==> src/rtl/epmp_pkg.sv <==
// Shared EPMP definitions: default widths/depths and the stack operation decode.
package epmp_pkg;

  localparam int EPMP_DATA_W      = 8;
  localparam int EPMP_STACK_DEPTH = 16;

  typedef enum logic [1:0] {
    STK_NOP,
    STK_PUSH,
    STK_POP,
    STK_REPL
  } stack_op_t;

  function automatic stack_op_t decode_op(input logic push, input logic pop);
    case ({push, pop})
      2'b10:   decode_op = STK_PUSH;
      2'b01:   decode_op = STK_POP;
      2'b11:   decode_op = STK_REPL;
      default: decode_op = STK_NOP;
    endcase
  endfunction

endpackage

==> src/rtl/epmp_stack_mem.sv <==
// Stack entry storage: one synchronous write port, two asynchronous read ports
// (current top and the entry beneath it). Contents are not reset.
module epmp_stack_mem
  import epmp_pkg::*;
#(
  parameter int   DATA_W = EPMP_DATA_W,
  parameter int   DEPTH  = EPMP_STACK_DEPTH,
  localparam int  AW     = $clog2(DEPTH)
) (
  input  logic              clk,
  input  logic              we,
  input  logic [AW-1:0]     waddr,
  input  logic [DATA_W-1:0] wdata,
  input  logic [AW-1:0]     raddr_l1,
  input  logic [AW-1:0]     raddr_l2,
  output logic [DATA_W-1:0] rdata_l1,
  output logic [DATA_W-1:0] rdata_l2
);

  logic [DATA_W-1:0] mem_q [DEPTH];

  always_ff @(posedge clk) begin
    if (we) begin
      mem_q[waddr] <= wdata;
    end
  end

  assign rdata_l1 = mem_q[raddr_l1];
  assign rdata_l2 = mem_q[raddr_l2];

endmodule

==> src/rtl/epmp_param_stack.sv <==
// Parametrised EPMP stack: level counter, registered top, sticky error flags.
// Optional high-water mark output enabled by EPMP_STACK_WATERMARK_EN.
module epmp_param_stack
  import epmp_pkg::*;
#(
  parameter int  DATA_W = EPMP_DATA_W,
  parameter int  DEPTH  = EPMP_STACK_DEPTH,
  localparam int LVL_W  = $clog2(DEPTH + 1)
) (
  input  logic              clk,
  input  logic              Reset,
  input  logic              Push,
  input  logic              Pop,
  input  logic [DATA_W-1:0] Din,
  input  logic              Err_Clr,
  output logic [DATA_W-1:0] Top,
  output logic [LVL_W-1:0]  Level,
  output logic              Empty,
  output logic              Full,
  output logic              Overflow,
`ifdef EPMP_STACK_WATERMARK_EN
  output logic [LVL_W-1:0]  Max_Level,
`endif
  output logic              Underflow
);

  localparam int AW = $clog2(DEPTH);
  localparam logic [LVL_W-1:0] LVL_ONE  = LVL_W'(1);
  localparam logic [LVL_W-1:0] LVL_FULL = LVL_W'(DEPTH);

  stack_op_t         op;
  logic [LVL_W-1:0]  level_q, level_d;
  logic [DATA_W-1:0] top_q, top_d;
  logic              ovf_q, ovf_d, unf_q, unf_d;
  logic              set_ovf, set_unf;
  logic              mem_we;
  logic [AW-1:0]     mem_waddr;
  logic [LVL_W-1:0]  lvl_m1, lvl_m2;
  logic [DATA_W-1:0] rd_l2;
  // Top is held in a register, so the top-entry read port has no consumer here.
  logic [DATA_W-1:0] rd_l1_unused;

  assign op     = decode_op(Push, Pop);
  assign lvl_m1 = level_q - LVL_ONE;
  assign lvl_m2 = level_q - LVL_W'(2);
  assign Empty  = (level_q == '0);
  assign Full   = (level_q == LVL_FULL);

  epmp_stack_mem #(
    .DATA_W (DATA_W),
    .DEPTH  (DEPTH)
  ) u_mem (
    .clk      (clk),
    .we       (mem_we),
    .waddr    (mem_waddr),
    .wdata    (Din),
    .raddr_l1 (lvl_m1[AW-1:0]),
    .raddr_l2 (lvl_m2[AW-1:0]),
    .rdata_l1 (rd_l1_unused),
    .rdata_l2 (rd_l2)
  );

  always_comb begin
    level_d   = level_q;
    top_d     = top_q;
    set_ovf   = 1'b0;
    set_unf   = 1'b0;
    mem_we    = 1'b0;
    mem_waddr = level_q[AW-1:0];
    case (op)
      STK_PUSH: begin
        if (Full) begin
          set_ovf = 1'b1;
        end else begin
          mem_we  = 1'b1;
          level_d = level_q + LVL_ONE;
          top_d   = Din;
        end
      end
      STK_POP: begin
        if (Empty) begin
          set_unf = 1'b1;
        end else if (level_q == LVL_ONE) begin
          level_d = '0;
          top_d   = '0;
        end else begin
          level_d = lvl_m1;
          top_d   = rd_l2;
        end
      end
      STK_REPL: begin
        mem_we = 1'b1;
        top_d  = Din;
        // Replace on an empty stack degrades to a push but still flags the missing pop.
        if (Empty) begin
          level_d = LVL_ONE;
          set_unf = 1'b1;
        end else begin
          mem_waddr = lvl_m1[AW-1:0];
        end
      end
      default: ;
    endcase
    ovf_d = set_ovf | (ovf_q & ~Err_Clr);
    unf_d = set_unf | (unf_q & ~Err_Clr);
  end

  always_ff @(posedge clk) begin
    if (Reset) begin
      level_q <= '0;
      top_q   <= '0;
      ovf_q   <= 1'b0;
      unf_q   <= 1'b0;
    end else begin
      level_q <= level_d;
      top_q   <= top_d;
      ovf_q   <= ovf_d;
      unf_q   <= unf_d;
    end
  end

  assign Top       = top_q;
  assign Level     = level_q;
  assign Overflow  = ovf_q;
  assign Underflow = unf_q;

`ifdef EPMP_STACK_WATERMARK_EN
  logic [LVL_W-1:0] max_q, max_d;

  always_comb begin
    max_d = max_q;
    if (Err_Clr) begin
      max_d = level_d;
    end else if (level_d > max_q) begin
      max_d = level_d;
    end
  end

  always_ff @(posedge clk) begin
    if (Reset) begin
      max_q <= '0;
    end else begin
      max_q <= max_d;
    end
  end

  assign Max_Level = max_q;
`endif

endmodule

==> config.mk <==
export PLATFORM = ihp-sg13g2
export DESIGN_NAME = epmp_param_stack
export DESIGN_NICKNAME = d
export VERILOG_FILES = /design/src/rtl/epmp_pkg.sv /design/src/rtl/epmp_stack_mem.sv /design/src/rtl/epmp_param_stack.sv
export SDC_FILE = /design/constraint.sdc
export NUM_CORES = 1
export LEC_CHECK = 0
export BUFFER_PORTS_ARGS = -buffer_cell sg13g2_buf_1
export CAP_MARGIN = 40
export CORE_ASPECT_RATIO = 1.5
export CORE_MARGIN = 24
export CORE_UTILIZATION = 60
export DETAILED_ROUTE_END_ITERATION = 8
export PLACE_DENSITY = 0.81
export SKIP_LAST_GASP = 1
export SLEW_MARGIN = 20
export SYNTH_ARGS = -nofsm -noshare
export SYNTH_HDL_FRONTEND = slang
export SYNTH_SLANG_ARGS = --single-unit
==> constraint.sdc <==
create_clock -name clk -period 1.68 [get_ports clk]
set_clock_uncertainty 0.05 [all_clocks]
set_input_delay 0.084 -clock clk [delete_from_list [all_inputs] [get_ports clk]]
set_output_delay 0.084 -clock clk [all_outputs]
set_load 0.02 [all_outputs]
* After elaboration in Yosys (flattened, before gate mapping)
Memory sizes are Yosys's and may differ from the RTL's.
Index checks and enable logic that the tools add are counted.
** Operators by class
- Add/sub/neg operators :: 3
- Eq/ne operators :: 11
- Muxes and demuxes :: 20
- Bitwise operators :: 5
- Reductions and logical operators :: 5
** Operators with widths (count)
- $mux 8 :: 3
- $pmux 8 s3 :: 1
- $mux 5 :: 4
- $pmux 5 s3 :: 1
- $eq 2x2->1 const B :: 4
- $mux 4 :: 2
- $mux 1 :: 7
- $ne 2x2->1 const B :: 3
- $pmux 2 s3 :: 1
- $add 5x1->5 const B :: 1
- $eq 5x1->1 const B :: 1
- $eq 5x5->1 const B :: 1
- $logic_not 5->1 :: 1
- $sub 5x1->5 const B :: 1
- $eq 2x1->1 const B :: 2
- $reduce_and 4->1 :: 1
- $sub 4x2->4 const B :: 1
- $reduce_and 3->1 :: 1
- $reduce_bool 3->1 :: 1
- $and 1x1->1 :: 2
- $or 1x1->1 :: 2
- $pmux 1 s2 :: 1
- $reduce_or 2->1 :: 1
- $not 1->1 :: 1
** Word-level totals
- Bits in registers :: 15
- Bits in writable memories :: 128
- Input bits :: 13
- Word-level logic and storage cells :: 49
- Memories kept :: 1
** Memory list
- u_mem.mem_q :: words 16, width 8, read ports 1, clocked after memory_dff 0, write ports 1, line epmp_stack_mem.sv:20 : logic [DATA_W-1:0] mem_q [DEPTH];

* Longest topological paths before layout
Gate-level depths: netlist of run 1.
- Word-level depth :: 6
- Gate-level depth with buffers :: 9
- Gate-level depth less buffers :: 7

* Hierarchy
A second synthesis of run 1 with hierarchy kept.
** Unflattened totals
- Cells, all modules :: 613
- Area, all modules :: 14782.4 um^2
** By module, submodules not included
- epmp_stack_mem :: times used 1, cells each 457, area an instance 12545.4 um^2, sequential area each 6270.6 um^2
- epmp_param_stack :: times used 1, cells each 156, area an instance 2237.0 um^2, sequential area each 734.8 um^2

* Worst setup path after synthesis of run 1
Ideal clock, no wire load.
- Path kind :: register to register
- From :: register level_q[1], in the netlist Level[1]
- To :: register top_q[5], in the netlist Top[5]
- Arrival time :: 1.213 ns
- Required time :: 1.497 ns
- Path slack :: 0.283 ns
- Stages on the path, launching flop included :: 8
- Buffers on the path :: 4
- Clock period less this slack :: 1.397 ns
- Cells stage by stage :: dfrbpq_1 > buf_4 > buf_4 > buf_4 > buf_2 > mux4_1 > a221oi_1 > a221oi_1
** On the way
- Longest elaborated chain between the ends :: 5
- Elaborated cells between the ends (all ways) :: 11
- Those cells by class :: add/sub (1); eq/ne (4); mux (3); reduce/logical (2); memory (1)
** RTL lines
- start, declared :: line epmp_param_stack.sv:32 : logic [LVL_W-1:0] level_q, level_d;
- start signal, assigned :: line epmp_param_stack.sv:115 : level_q <= level_d;
- $sub 4x2->4 :: line epmp_param_stack.sv:45 : assign lvl_m2 = level_q - LVL_W'(2);
- $mem_v2 16x8
- $mux 8 :: line epmp_param_stack.sv:83 : end else if (level_q == LVL_ONE) begin
- $mux 8 :: line epmp_param_stack.sv:81 : if (Empty) begin
- $pmux 8 s3 :: line epmp_param_stack.sv:70 : case (op)
- end signal, assigned :: line epmp_param_stack.sv:116 : top_q <= top_d;
- end, declared :: line epmp_param_stack.sv:33 : logic [DATA_W-1:0] top_q, top_d;
Parallel ways exist; a longest one is shown, timed or not. The select of a mux whose other input is x is not followed.
A chain may end at the register's enable or synchronous reset.

* Worst setup path in the final report of run 1
- From :: register level_q[1], in the netlist Level[1]
- To :: register level_q[2], in the netlist Level[2]
** On the way
- Longest elaborated chain between the ends :: 4
- Elaborated cells between the ends (all ways) :: 13
- Those cells by class :: add/sub (2); eq/ne (5); mux (4); reduce/logical (2)
** RTL lines (line)
- $sub 5x1->5 or $eq 5x1->1 (tied branches) :: epmp_param_stack.sv:44, epmp_param_stack.sv:83
- $mux 5 :: epmp_param_stack.sv:83
- $mux 5 :: epmp_param_stack.sv:81
- $pmux 5 s3 :: epmp_param_stack.sv:70
Parallel ways exist; a longest one is shown, timed or not. The select of a mux whose other input is x is not followed.

==> results of run 1 <==
cell type report:
class	count	share of cell area
clock buffer	49	0.0927
inverter	22	0.00738
timing repair buffer	124	0.0668
multi-input combinational	393	0.332
clock inverter	15	0.00503
sequential	143	0.432
tie	143	0.0640
power groups by stage:
stage / registers, W / logic, W / clock network [W]
detailed placement: 0.00570 / 0.00123 / 0
global route: 0.00571 / 0.00140 / 0.00426
floorplan: 0.00562 / 0.000961 / 0
CTS: 0.00567 / 0.00127 / 0.00408
global placement: 0.00567 / 0.00120 / 0
finish: 0.00568 / 0.00130 / 0.00407
logic make-up after synthesis:
kind of cell,count (synthesis),synth area share
xor+xnor,1,0.00110
other cells,1,0.000551
flops,143,0.532
simple gates,142,0.0947
buf+inv,89,0.0611
compound gates,99,0.0819
mux,151,0.229
synthesized netlist by cell type:
cell      number
and3_1         4
a221oi_1      25
nor4_1         1
nor2b_2        1
tiehi          1
mux4_1        14
a21oi_2        1
mux2_1       137
buf_4         19
nor2_1        37
nand2_1       24
nand3_1        7
or2_1          2
a21o_1         5
buf_2         16
a22oi_1       12
dfrbpq_1     143
a21oi_1       20
or3_1          5
and2_1        14
nand2b_1      19
nor3_2         2
nor2b_1       10
o21ai_1       36
inv_1         22
nand4_1        3
buf_1         30
and4_1         1
nor3_1        10
nand3b_1       2
buf_8          2
xnor2_1        1
cells in the final DEF, fill, tap and decap left out, drive strengths merged, types with 7 or more instances in the layout:
master and instances:
inv 37, a22oi 12, mux2 137, mux4 14, and2 14, nor3 12, a221oi 25, nand3 7
dlygate4sd3 9, buf 164, o21ai 36, nor2b 11, a21oi 21, nand2b 19, dfrbpq 143, nor2 37
tiehi 143, nand2 24
state kept, by name (all words and copies together), names as in the netlist:
register	flops
Level	5
Overflow	1
Top	8
Underflow	1
u_mem.mem_q	128
layer usage:
| metal | vias to the layer above | GRT usage | part of all wire | routed length, um |
|---|---|---|---|---|
| Metal1 | 2722 | - | - | - |
| Metal2 | 2641 | 0.260 | 0.53 | 14300 |
| Metal3 | 273 | 0.129 | 0.39 | 10500 |
| Metal4 | 8 | 0.0143 | 0.080 | 2150 |
| Metal5 | - | 0 | 0.00074 | 20 |
timing repair:
item,in CTS,in global routing
gates cloned,0,0
hold buffers,9,0
resized for setup,1,12
setup buffers,0,1
pin swaps,0,3
endpoints found under the hold margin,20,0
setup endpoints to repair,1,20
worst min-delay path, cell delays in order:
cell and delay, ns:
buf_1 0.08, buf_1 0.11, a22oi_1 0.08, nor2_1 0.04
path summary, 6_finish.rpt:
check                           startpoint         to  slack (ns)  cells after the start
worst min register to register      Top[6]     Top[6]        0.25                      2
worst min-delay path                   Pop  Underflow        0.02                      4
worst max register to register    Level[1]   Level[2]        0.08                      9
worst max-delay path              Level[1]   Level[2]        0.08                      9
through the flow:
| step | power, W | setup WS [ns] | utilization | cell area, um2 | setup TNS, ns |
|---|---|---|---|---|---|
| 3_5_place_dp | 0.00693 | 0.0130 | 0.672 | 14400 | 0 |
| 5_1_grt | 0.0114 | -0.0176 | 0.755 | 16200 | -0.0424 |
| 3_3_place_gp | 0.00687 | 0.0486 | 0.672 | 14400 | 0 |
| 6_report | 0.0111 | 0.0760 | 0.755 | 16200 | 0 |
| 4_1_cts | 0.0110 | 0.0215 | 0.752 | 16200 | 0 |
| 2_1_floorplan | 0.00658 | 0.283 | - | 14200 | 0 |
==> metrics.csv, run 1 <==
stage;metric;value;unit
sta;max_freq;623;MHz
cells_and_area;syn_to_final_growth;23.1;%
critical_path;critPathCaptureType;flip-flop;
synth;yosysUniqueCellTypes;32;
sta;tightest_slew;0.452;ns
power;clock_power_share;0.369;
critical_path;path_delay_family;simple AND/OR/NAND/NOR gates;
die;die_height;230;um
synth;synthTopCellsByArea;dfrbpq_1, mux2_1, mux4_1, a221oi_1, o21ai_1;
sta;fanout_violations;1;
grt;grt_pass1_vias;5746;
power;ir_worst_vdd;10.8;mV
power;intPower;0.00896;W
critical_path;startpoint_type;flip-flop;
run_status;outcome;complete, but fails checks;
cells_and_area;n_antenna_cell;0;
grt;overflow;0;
die;die_area;38800;um2
placed_design;gp_congestion;0.510;
power;p_switching;0.00210;W
power;power_frac_comb;0.118;
grt;grt_max_degree;17;
synth;synth_warnings;1;
synth;synth_area;13200;um2
drt;avgRoutedWirePerCell;30.4;um
drt;drtIter0Drc;393;
clocking;cts_buffer_depth;3;
critical_path;slowest_stage;nor3_2;
die;ios;30;
synth;synth_top_area_share;0.532;
run;maxCapViolCount;0;
drt;vias;5644;
synth;ys_seq_area_frac;0.532;
sta;period_share;0.955;
drt;wl;27.0;mm
sta;hold_ws;0.0189;ns
critical_path;path_buf_inv;3;
grt;grt_pass1_wl;41.8;mm
critical_path;crit_type;reg -> reg;
cells_and_area;multi_input_comb_area;5390;um2
cells_and_area;regArea;7010;um2
placed_design;port_buffers;29;
critical_path;slowest_delay;0.19;ns
clocking;numClockSinks;143;
grt;grtUsageTotal;0.0964;
clocking;insertion_delay;0.37;ns
clocking;cts_buffers;49;
cells_and_area;post_route_cells_drive_above_1_share;0.0934;
cells_and_area;instances_no_fill;889;
drt;drc;0;
sta;rsz0062_at_grt;yes;
die;start_util;0.613;
power;swShare;0.190;
clocking;htree_num_levels;5;
clocking;clk_pin_slew;0.03;ns
synth;synth.avg_cell_area;21.1;um2
power;leakagePower;448;nW
placed_design;dp_hpwl;19.7;mm
clocking;cts_root_buffer;buf_8;
critical_path;worst-endpoint-required;1.85;ns
synth;synth_area_leader_cell;dfrbpq_1;
grt;antenna_found_initial;0;
sta;drv_slew;0;
die;core;21500;um2
drt;viasPerCell;6.35;
sta;min_period;1.60;ns
synth;syn_inst;626;
run_status;violations;fanout limit;
clocking;cts_tree;done;
cells_and_area;fillers;862;
worst_hold_path;worstHoldPathType;in -> reg;
sta;setup_viol_count_final;0;
drt;ant_nets;0;
critical_path;path_cells;buf_2 > buf_2 > nor3_2 > buf_1 > and2_1 > nand2b_1 > and3_1 > a22oi_1 > a21oi_1;
sta;hold_violations;0;
die;tap_cells;0;
critical_path;cp_common_cell;buf_2;
die;die_width;169;um
sta;slew_headroom;0.820;
power;power_frac_seq;0.514;
die;fp-row-count;47;
critical_path;critical_path.max_fanout;8;
placed_design;place_inst;815;
power;p_per_area;681;nW/um2
drt;dr.pass1.iters;5;
cells_and_area;final_nets;889;
synth;ys_ff_latch;143;
critical_path;cp.arrival;1.78;ns
Power figures use the tool's default switching activity.
==> inputs of run 2 (changes only) <==
Settings changed: ABC_AREA set to 1, PLACE_DENSITY 0.81 to 0.8, SYNTH_HIERARCHICAL set to 1.
==> run 2 against run 1 <==
  * The flow still finishes with violations (fanout limit)
  * Combinational power grew to 2.9 times the previous value
  * Critical path depth grew 2
  * Synthesized cell count grew 54%
  * Sequential power grew 22%
  * Via count grew 32%
  * Register-to-register slack lost 0.06 ns
  * Design area grew 10%
  * Worst setup slack lost 0.064 ns
  * Highest routed layer unchanged
==> metrics.csv, run 2 <==
stage;metric;value;unit;change
critical_path;crit_type;reg -> reg;;unchanged
sta;fanout_violations;1;;unchanged
die;core;22500;um2;was 21500 um2
critical_path;startpoint_type;flip-flop;;unchanged
critical_path;regToRegEndpoint;u_mem/mem_q[5][1];;was Level[2]
run_status;outcome;complete, but fails checks;;unchanged
sta;setup_viol_count_final;0;;unchanged
critical_path;slowest_stage;o21ai_1;;was nor3_2
critical_path;rr_worst_depth;11;;was 9
critical_path;path_cells;buf_2 > buf_1 > nor2_1 > xnor2_1 > o21ai_1 > buf_1 > nand2_2 > nor2_2 > buf_1 > nand2_1 > o21ai_1;;was buf_2 > buf_2 > nor3_2 > buf_1 > and2_1 > nand2b_1 > and3_1 > a22oi_1 > a21oi_1
grt;overflow;0;;unchanged
die;die_area;40400;um2;was 38800 um2
clocking;cts_tree;done;;unchanged
placed_design;gp_congestion;0.490;;was 0.510
die;ios;30;;unchanged
drt;wl_metal3;11.6;mm;was 10.5 mm
cells_and_area;regMostFlops;u_mem/mem_q;;was u_mem.mem_q
critical_path;worst-endpoint-required;1.86;ns;was 1.85 ns
synth;synth_warnings;4;;was 1
critical_path;cp.arrival;1.85;ns;was 1.78 ns
drt;dr.pass1.iters;5;;unchanged
worst_hold_path;hold_end;Underflow;;unchanged
die;start_util;0.618;;was 0.613
worst_hold_path;min_from;Pop;;unchanged
drt;vias;7468;;was 5644
critical_path;critical_path.max_fanout;6;;was 8
power;power;0.0148;W;was 0.0111 W
clocking;cts_root_buffer;buf_8;;unchanged
cells_and_area;post_route_cells_drive_above_1_share;0.151;;was 0.0934
drt;drc;0;;unchanged
sta;hold_violations;0;;unchanged
drt;ant_nets;0;;unchanged
cells_and_area;regArea;7010;um2;about the same
sta;rsz0062_at_grt;yes;;unchanged
power;p_per_area;828;nW/um2;was 681 nW/um2
cells_and_area;syn_to_final_growth;29.0;%;was 23.1%
cells_and_area;final_cell_mix;nand2_1, tiehi, dfrbpq_1, o21ai_1, inv_1;;was tiehi, dfrbpq_1, mux2_1, buf_1, inv_1
cells_and_area;final_nets;1289;;was 889
clocking;clk_pin_slew;0.03;ns;about the same
placed_design;port_buffers;29;;unchanged
grt;antenna_found_initial;0;;unchanged
sta;drv_slew;0;;unchanged
placed_design;dp_hpwl;20.4;mm;was 19.7 mm
drt;metal4WireLength;3.24;mm;was 2.15 mm
placed_design;place_inst;1191;;was 815
drt;drtIter0Drc;535;;was 393
cells_and_area;utilization;0.797;;was 0.755
run_status;violations;fanout limit;;unchanged
critical_path;path_delay_family;buffers and inverters;;was simple AND/OR/NAND/NOR gates
sta;min_period;1.67;ns;was 1.60 ns
worst_hold_path;holdPathStages;4;;unchanged
sta;period_share;0.993;;was 0.955
die;die_width;172;um;was 169 um
clocking;cts_buffer_depth;3;;unchanged
clocking;insertion_delay;0.37;ns;about the same
grt;grt_pass1_wl;44.0;mm;was 41.8 mm
clocking;cts_buffers;49;;unchanged
worst_hold_path;worstHoldPathType;in -> reg;;unchanged
sta;max_freq;599;MHz;was 623 MHz
cells_and_area;instances_no_fill;1289;;was 889
clocking;htree_num_levels;5;;unchanged
clocking;numClockSinks;143;;unchanged
critical_path;path_buf_inv;4;;was 3
die;die_height;234;um;was 230 um
power;leakagePower;430;nW;was 448 nW
cells_and_area;n_antenna_cell;0;;unchanged
drt;viasPerCell;5.79;;was 6.35
die;fp-row-count;48;;was 47
synth;synth_area;13900;um2;was 13200 um2
power;ir_worst_vdd;23.7;mV;was 10.8 mV
drt;wl_metal2;15.8;mm;was 14.3 mm
drt;avgRoutedWirePerCell;23.7;um;was 30.4 um
cells_and_area;largest_reg_flops;128;;unchanged
drt;wl;30.6;mm;was 27.0 mm
critical_path;slowest_delay;0.25;ns;was 0.19 ns
cells_and_area;final_common_cell;nand2_1;;was tiehi
critical_path;r2r_slack;0.01;ns;was 0.08 ns
critical_path;critPathCaptureType;flip-flop;;unchanged
run;maxCapViolCount;0;;unchanged
cells_and_area;multi_input_comb_area;5520;um2;was 5390 um2
sta;hold_ws;0.0595;ns;was 0.0189 ns
cells_and_area;fillers;872;;was 862
sta;tightest_slew;0.369;ns;was 0.452 ns
grt;grt_pass1_vias;6754;;was 5746
synth;syn_inst;963;;was 626
synth;synth.avg_cell_area;14.4;um2;was 21.1 um2
grt;grt_max_degree;17;;unchanged
grt;grtUsageTotal;0.0954;;was 0.0964
critical_path;cp_common_cell;buf_1;;was buf_2
sta;slew_headroom;0.853;;was 0.820
critical_path;reg2reg_from;Level[1];;unchanged
die;tap_cells;0;;unchanged
[run 2: cell count changes in the layout (fill, tap and decap cells not counted), moves of 9 or more]
cell,before,now
a221oi_1,25,0
and2_1,14,0
buf_2,17,26
buf_4,3,28
buf_8,36,55
inv_1,37,109
mux2_1,137,0
mux4_1,14,0
nand2_1,23,283
nand2_2,1,34
nand2b_1,17,3
nand3_1,7,101
o21ai_1,36,136
[run 2: report_power, final]
part | switching [W] | internal (W)
combinational | 0.00217 | 0.00162
clock | 0.00125 | 0.00285
sequential | 0.000462 | 0.00648
[run 2: worst max-delay path by stage]
stage          startpoint                 to  slack (ns)  cells past startpoint
2_1_floorplan    Level[1]  u_mem/mem_q[9][4]        0.02                     13
3_3_place_gp     Level[1]             Top[6]       0.003                     12
6_report         Level[1]  u_mem/mem_q[5][1]        0.01                     11
3_5_place_dp     Level[1]  u_mem/mem_q[9][2]      -0.008                     13
5_1_grt          Level[1]             Top[7]       -0.09                     15
4_1_cts          Level[0]             Top[3]       -0.02                     12
[run 2: routing by layer]
metal   track usage  share of wire  up-vias
Metal1            -              -     3677
Metal4      0.00330           0.11        4
Metal5            0        0.00026        -
Metal3        0.134           0.38      444
Metal2        0.257           0.52     3343
[run 2: cell type report]
type                    count  share of cell area
clock buffers              49              0.0840
flip-flops and latches    143               0.392
multi-input cells         653               0.308
tie cells                 143              0.0579
repair buffers            183               0.120
inverters                 103              0.0334
clock inverters            15             0.00456
[run 2: worst min-delay path, stage by stage]
cell,delay [ns]
buf_1,0.06
buf_1,0.14
a22oi_1,0.10
nor2_1,0.06
[run 2: stage by stage]
| stage | area, um2 | TNS, ns | worst slack (ns) |
|---|---|---|---|
| 3_3_place_gp | 15500 | 0 | 0.00340 |
| 4_1_cts | 17300 | -0.0201 | -0.0201 |
| 6_report | 17900 | 0 | 0.0115 |
| 2_1_floorplan | 14900 | 0 | 0.0243 |
| 5_1_grt | 17900 | -4.09 | -0.0914 |
| 3_5_place_dp | 15500 | -0.0161 | -0.00768 |
[run 2: repair_timing]
item	4_1_cts	5_1_grt
endpoints found under the hold margin	27	0
setup buffers	4	19
gates cloned	0	0
setup endpoints to repair	34	135
gates resized for setup	5	97
pin swaps	2	27
hold buffers	11	0
==> inputs of run 3 (changes only) <==
==> constraint.sdc (replaced) <==
create_clock -name clk -period 1.68 [get_ports clk]
set_clock_uncertainty 0.05 [all_clocks]
set_input_delay 0.168 -clock clk [delete_from_list [all_inputs] [get_ports clk]]
set_output_delay 0.168 -clock clk [all_outputs]
set_load 0.02 [all_outputs]
==> run 3 against run 2 <==
  * The run still ends with fanout limit unresolved
  * Routed wire length decreased by 8.3%
  * Core utilization decreased by 2.3 points
  * Combinational power decreased by 7.6%
  * Worst setup slack improved by 0.066 ns
  * Clock-buffer cell count unchanged
  * First-iteration DRC count increased by 9.0%
  * Clock power about the same
  * Global-route usage decreased by 0.12 points
  * Register-to-register slack improved by 0.07 ns
  * Final cell count decreased by 0.62%
  * Via count decreased by 4.4%
  * Die area unchanged
==> metrics.csv, run 3 (synthesis results as in run 2) <==
stage;metric;value;unit;change
cells_and_area;fin_area;17400;um2;was 17900 um2
run_status;outcome;complete, but fails checks;;unchanged
die;die_height;234;um;unchanged
clocking;cts_buffers;49;;unchanged
sta;setup_slack;0.0777;ns;was 0.0115 ns
placed_design;gp_congestion;0.486;;was 0.490
worst_hold_path;holdPathStages;4;;unchanged
drt;viasPerCell;5.57;;was 5.79
placed_design;dp_hpwl;20.6;mm;was 20.4 mm
die;die_area;40400;um2;unchanged
sta;slew_headroom;0.882;;was 0.853
drt;drc;0;;unchanged
cells_and_area;largest_reg_flops;128;;unchanged
clocking;cts_root_buffer;buf_8;;unchanged
clocking;numClockSinks;143;;unchanged
critical_path;regToRegEndpoint;u_mem/mem_q[5][3];;was u_mem/mem_q[5][1]
die;fp-row-count;48;;unchanged
placed_design;place_area;15500;um2;about the same
placed_design;place_inst;1197;;was 1191
critical_path;cp.arrival;1.78;ns;was 1.85 ns
clocking;clk_pin_slew;0.02;ns;was 0.03 ns
grt;grt_pass1_wl;43.9;mm;was 44.0 mm
placed_design;dpl_worst_slack;-0.0118;ns;was -0.00768 ns
critical_path;path_cells;nor2_2 > nand4_1 > inv_1 > nor2_2 > nand2_1 > o21ai_1 > inv_4 > nand3_1 > buf_4 > nor2_2 > buf_1 > nand2_1 > o21ai_1;;was buf_2 > buf_1 > nor2_1 > xnor2_1 > o21ai_1 > buf_1 > nand2_2 > nor2_2 > buf_1 > nand2_1 > o21ai_1
critical_path;path_delay_family;simple AND/OR/NAND/NOR gates;;was buffers and inverters
die;die_width;172;um;unchanged
critical_path;slowest_delay;0.21;ns;was 0.25 ns
drt;avgRoutedWirePerCell;21.9;um;was 23.7 um
critical_path;slowest_stage;dfrbpq_2;;was o21ai_1
critical_path;r2r_slack;0.08;ns;was 0.01 ns
grt;grtUsageTotal;0.0942;;was 0.0954
clocking;htree_num_levels;5;;unchanged
cells_and_area;fillers;925;;was 872
clocking;cts_buffer_depth;3;;unchanged
sta;tightest_slew;0.296;ns;was 0.369 ns
cells_and_area;final_nets;1281;;was 1289
sta;drv_slew;0;;unchanged
cells_and_area;final_common_cell;nand2_1;;unchanged
sta;period_share;0.954;;was 0.993
grt;antenna_found_initial;0;;unchanged
placed_design;port_buffers;29;;unchanged
cells_and_area;instances_no_fill;1281;;was 1289
critical_path;path_buf_inv;4;;unchanged
critical_path;crit_type;reg -> reg;;unchanged
drt;ant_nets;0;;unchanged
die;core;22500;um2;unchanged
worst_hold_path;min_from;Err_Clr;;was Pop
run;maxCapViolCount;0;;unchanged
critical_path;critical_path.max_fanout;7;;was 6
grt;overflow;0;;unchanged
die;start_util;0.618;;unchanged
critical_path;startpoint_type;flip-flop;;unchanged
worst_hold_path;hold_end;Underflow;;unchanged
cells_and_area;n_antenna_cell;0;;unchanged
power;p_per_area;833;nW/um2;was 828 nW/um2
run_status;violations;fanout limit;;unchanged
critical_path;worst-endpoint-required;1.86;ns;about the same
clocking;insertion_delay;0.37;ns;about the same
grt;grt_pass1_vias;6785;;was 6754
die;ios;30;;unchanged
drt;dr.pass1.iters;5;;unchanged
cells_and_area;final_cell_mix;nand2_1, tiehi, dfrbpq_1, o21ai_1, inv_1;;unchanged
die;tap_cells;0;;unchanged
sta;max_freq;624;MHz;was 599 MHz
grt;grt_max_degree;17;;unchanged
critical_path;critPathCaptureType;flip-flop;;unchanged
sta;hold_violations;0;;unchanged
drt;wl;28.1;mm;was 30.6 mm
clocking;cts_tree;done;;unchanged
cells_and_area;regMostFlops;u_mem/mem_q;;unchanged
worst_hold_path;worstHoldPathType;in -> reg;;unchanged
cells_and_area;syn_to_final_growth;25.3;%;was 29.0%
critical_path;rr_worst_depth;13;;was 11
sta;min_period;1.60;ns;was 1.67 ns
critical_path;reg2reg_from;Level[1];;unchanged
drt;drtIter0Drc;583;;was 535
drt;vias;7136;;was 7468
power;leakagePower;445;nW;was 430 nW
critical_path;cp_common_cell;nor2_2;;was buf_1
sta;fanout_violations;1;;unchanged
power;ir_worst_vdd;29.6;mV;was 23.7 mV
sta;rsz0062_at_grt;yes;;unchanged
sta;setup_viol_count_final;0;;unchanged
sta;setup_tns;0;ns;unchanged
cells_and_area;post_route_cells_drive_above_1_share;0.130;;was 0.151
## run 3: through the flow
stage	total power [W]	hold WS (ns)	utilization
after floorplan	0.00922	0.174	-
after global placement	0.0101	0.226	0.688
after detailed placement	0.0103	0.232	0.688
after CTS	0.0144	0.000441	0.765
after global routing	0.0152	0.0182	0.775
final	0.0145	0.0216	0.775
## run 3: final cells by class
| cell class | instances | area (um2) | area share |
|---|---|---|---|
| Timing Repair Buffer | 175 | 1700 | 0.0979 |
| Inverter | 103 | 586 | 0.0337 |
| Multi-Input combinational cell | 653 | 5480 | 0.315 |
| Sequential cell | 143 | 7010 | 0.403 |
| Tie cell | 143 | 1040 | 0.0596 |
| Clock inverter | 15 | 81.6 | 0.00469 |
| Clock buffer | 49 | 1500 | 0.0864 |
## run 3: worst max-delay path by stage
| stage | depth (start not counted) | startpoint | to |
|---|---|---|---|
| floorplan | 13 | Level[1] | u_mem/mem_q[9][4] |
| global placement | 13 | Level[1] | Top[1] |
| detailed placement | 13 | Level[1] | Top[1] |
| CTS | 12 | Level[0] | u_mem/mem_q[9][2] |
| global route | 13 | Level[1] | Top[0] |
| finish | 13 | Level[1] | u_mem/mem_q[5][3] |
## run 3: timing repair
item,CTS,global route
gates resized for setup,5,37
gates cloned,0,0
hold buffers,8,1
endpoints found under the setup margin,13,130
endpoints found under the hold margin,12,2
pin swaps,1,12
setup buffers,0,11
## run 3: worst register-to-register path, stage delays in order (launching register included)
cell	delay [ns]
dfrbpq_2	0.21
nor2_2	0.08
nand4_1	0.15
inv_1	0.08
nor2_2	0.07
nand2_1	0.05
o21ai_1	0.10
inv_4	0.04
nand3_1	0.08
buf_4	0.10
nor2_2	0.13
buf_1	0.17
nand2_1	0.11
o21ai_1	0.06
## run 3: where the power goes
group | total (W) | switching [W] | internal [W]
sequential | 0.00692 | 0.000442 | 0.00647
combinational | 0.00351 | 0.00204 | 0.00146
clock | 0.00408 | 0.00123 | 0.00285
total | 0.0145 | 0.00372 | 0.0108
## run 3: metal layers
layer   vias up  wire [um]  global-route usage
Metal2     3187      15100               0.254
Metal4        6       2080             0.00363
Metal3      278      10800               0.132
Metal1     3665          -                   -
Metal5        -         23                   0
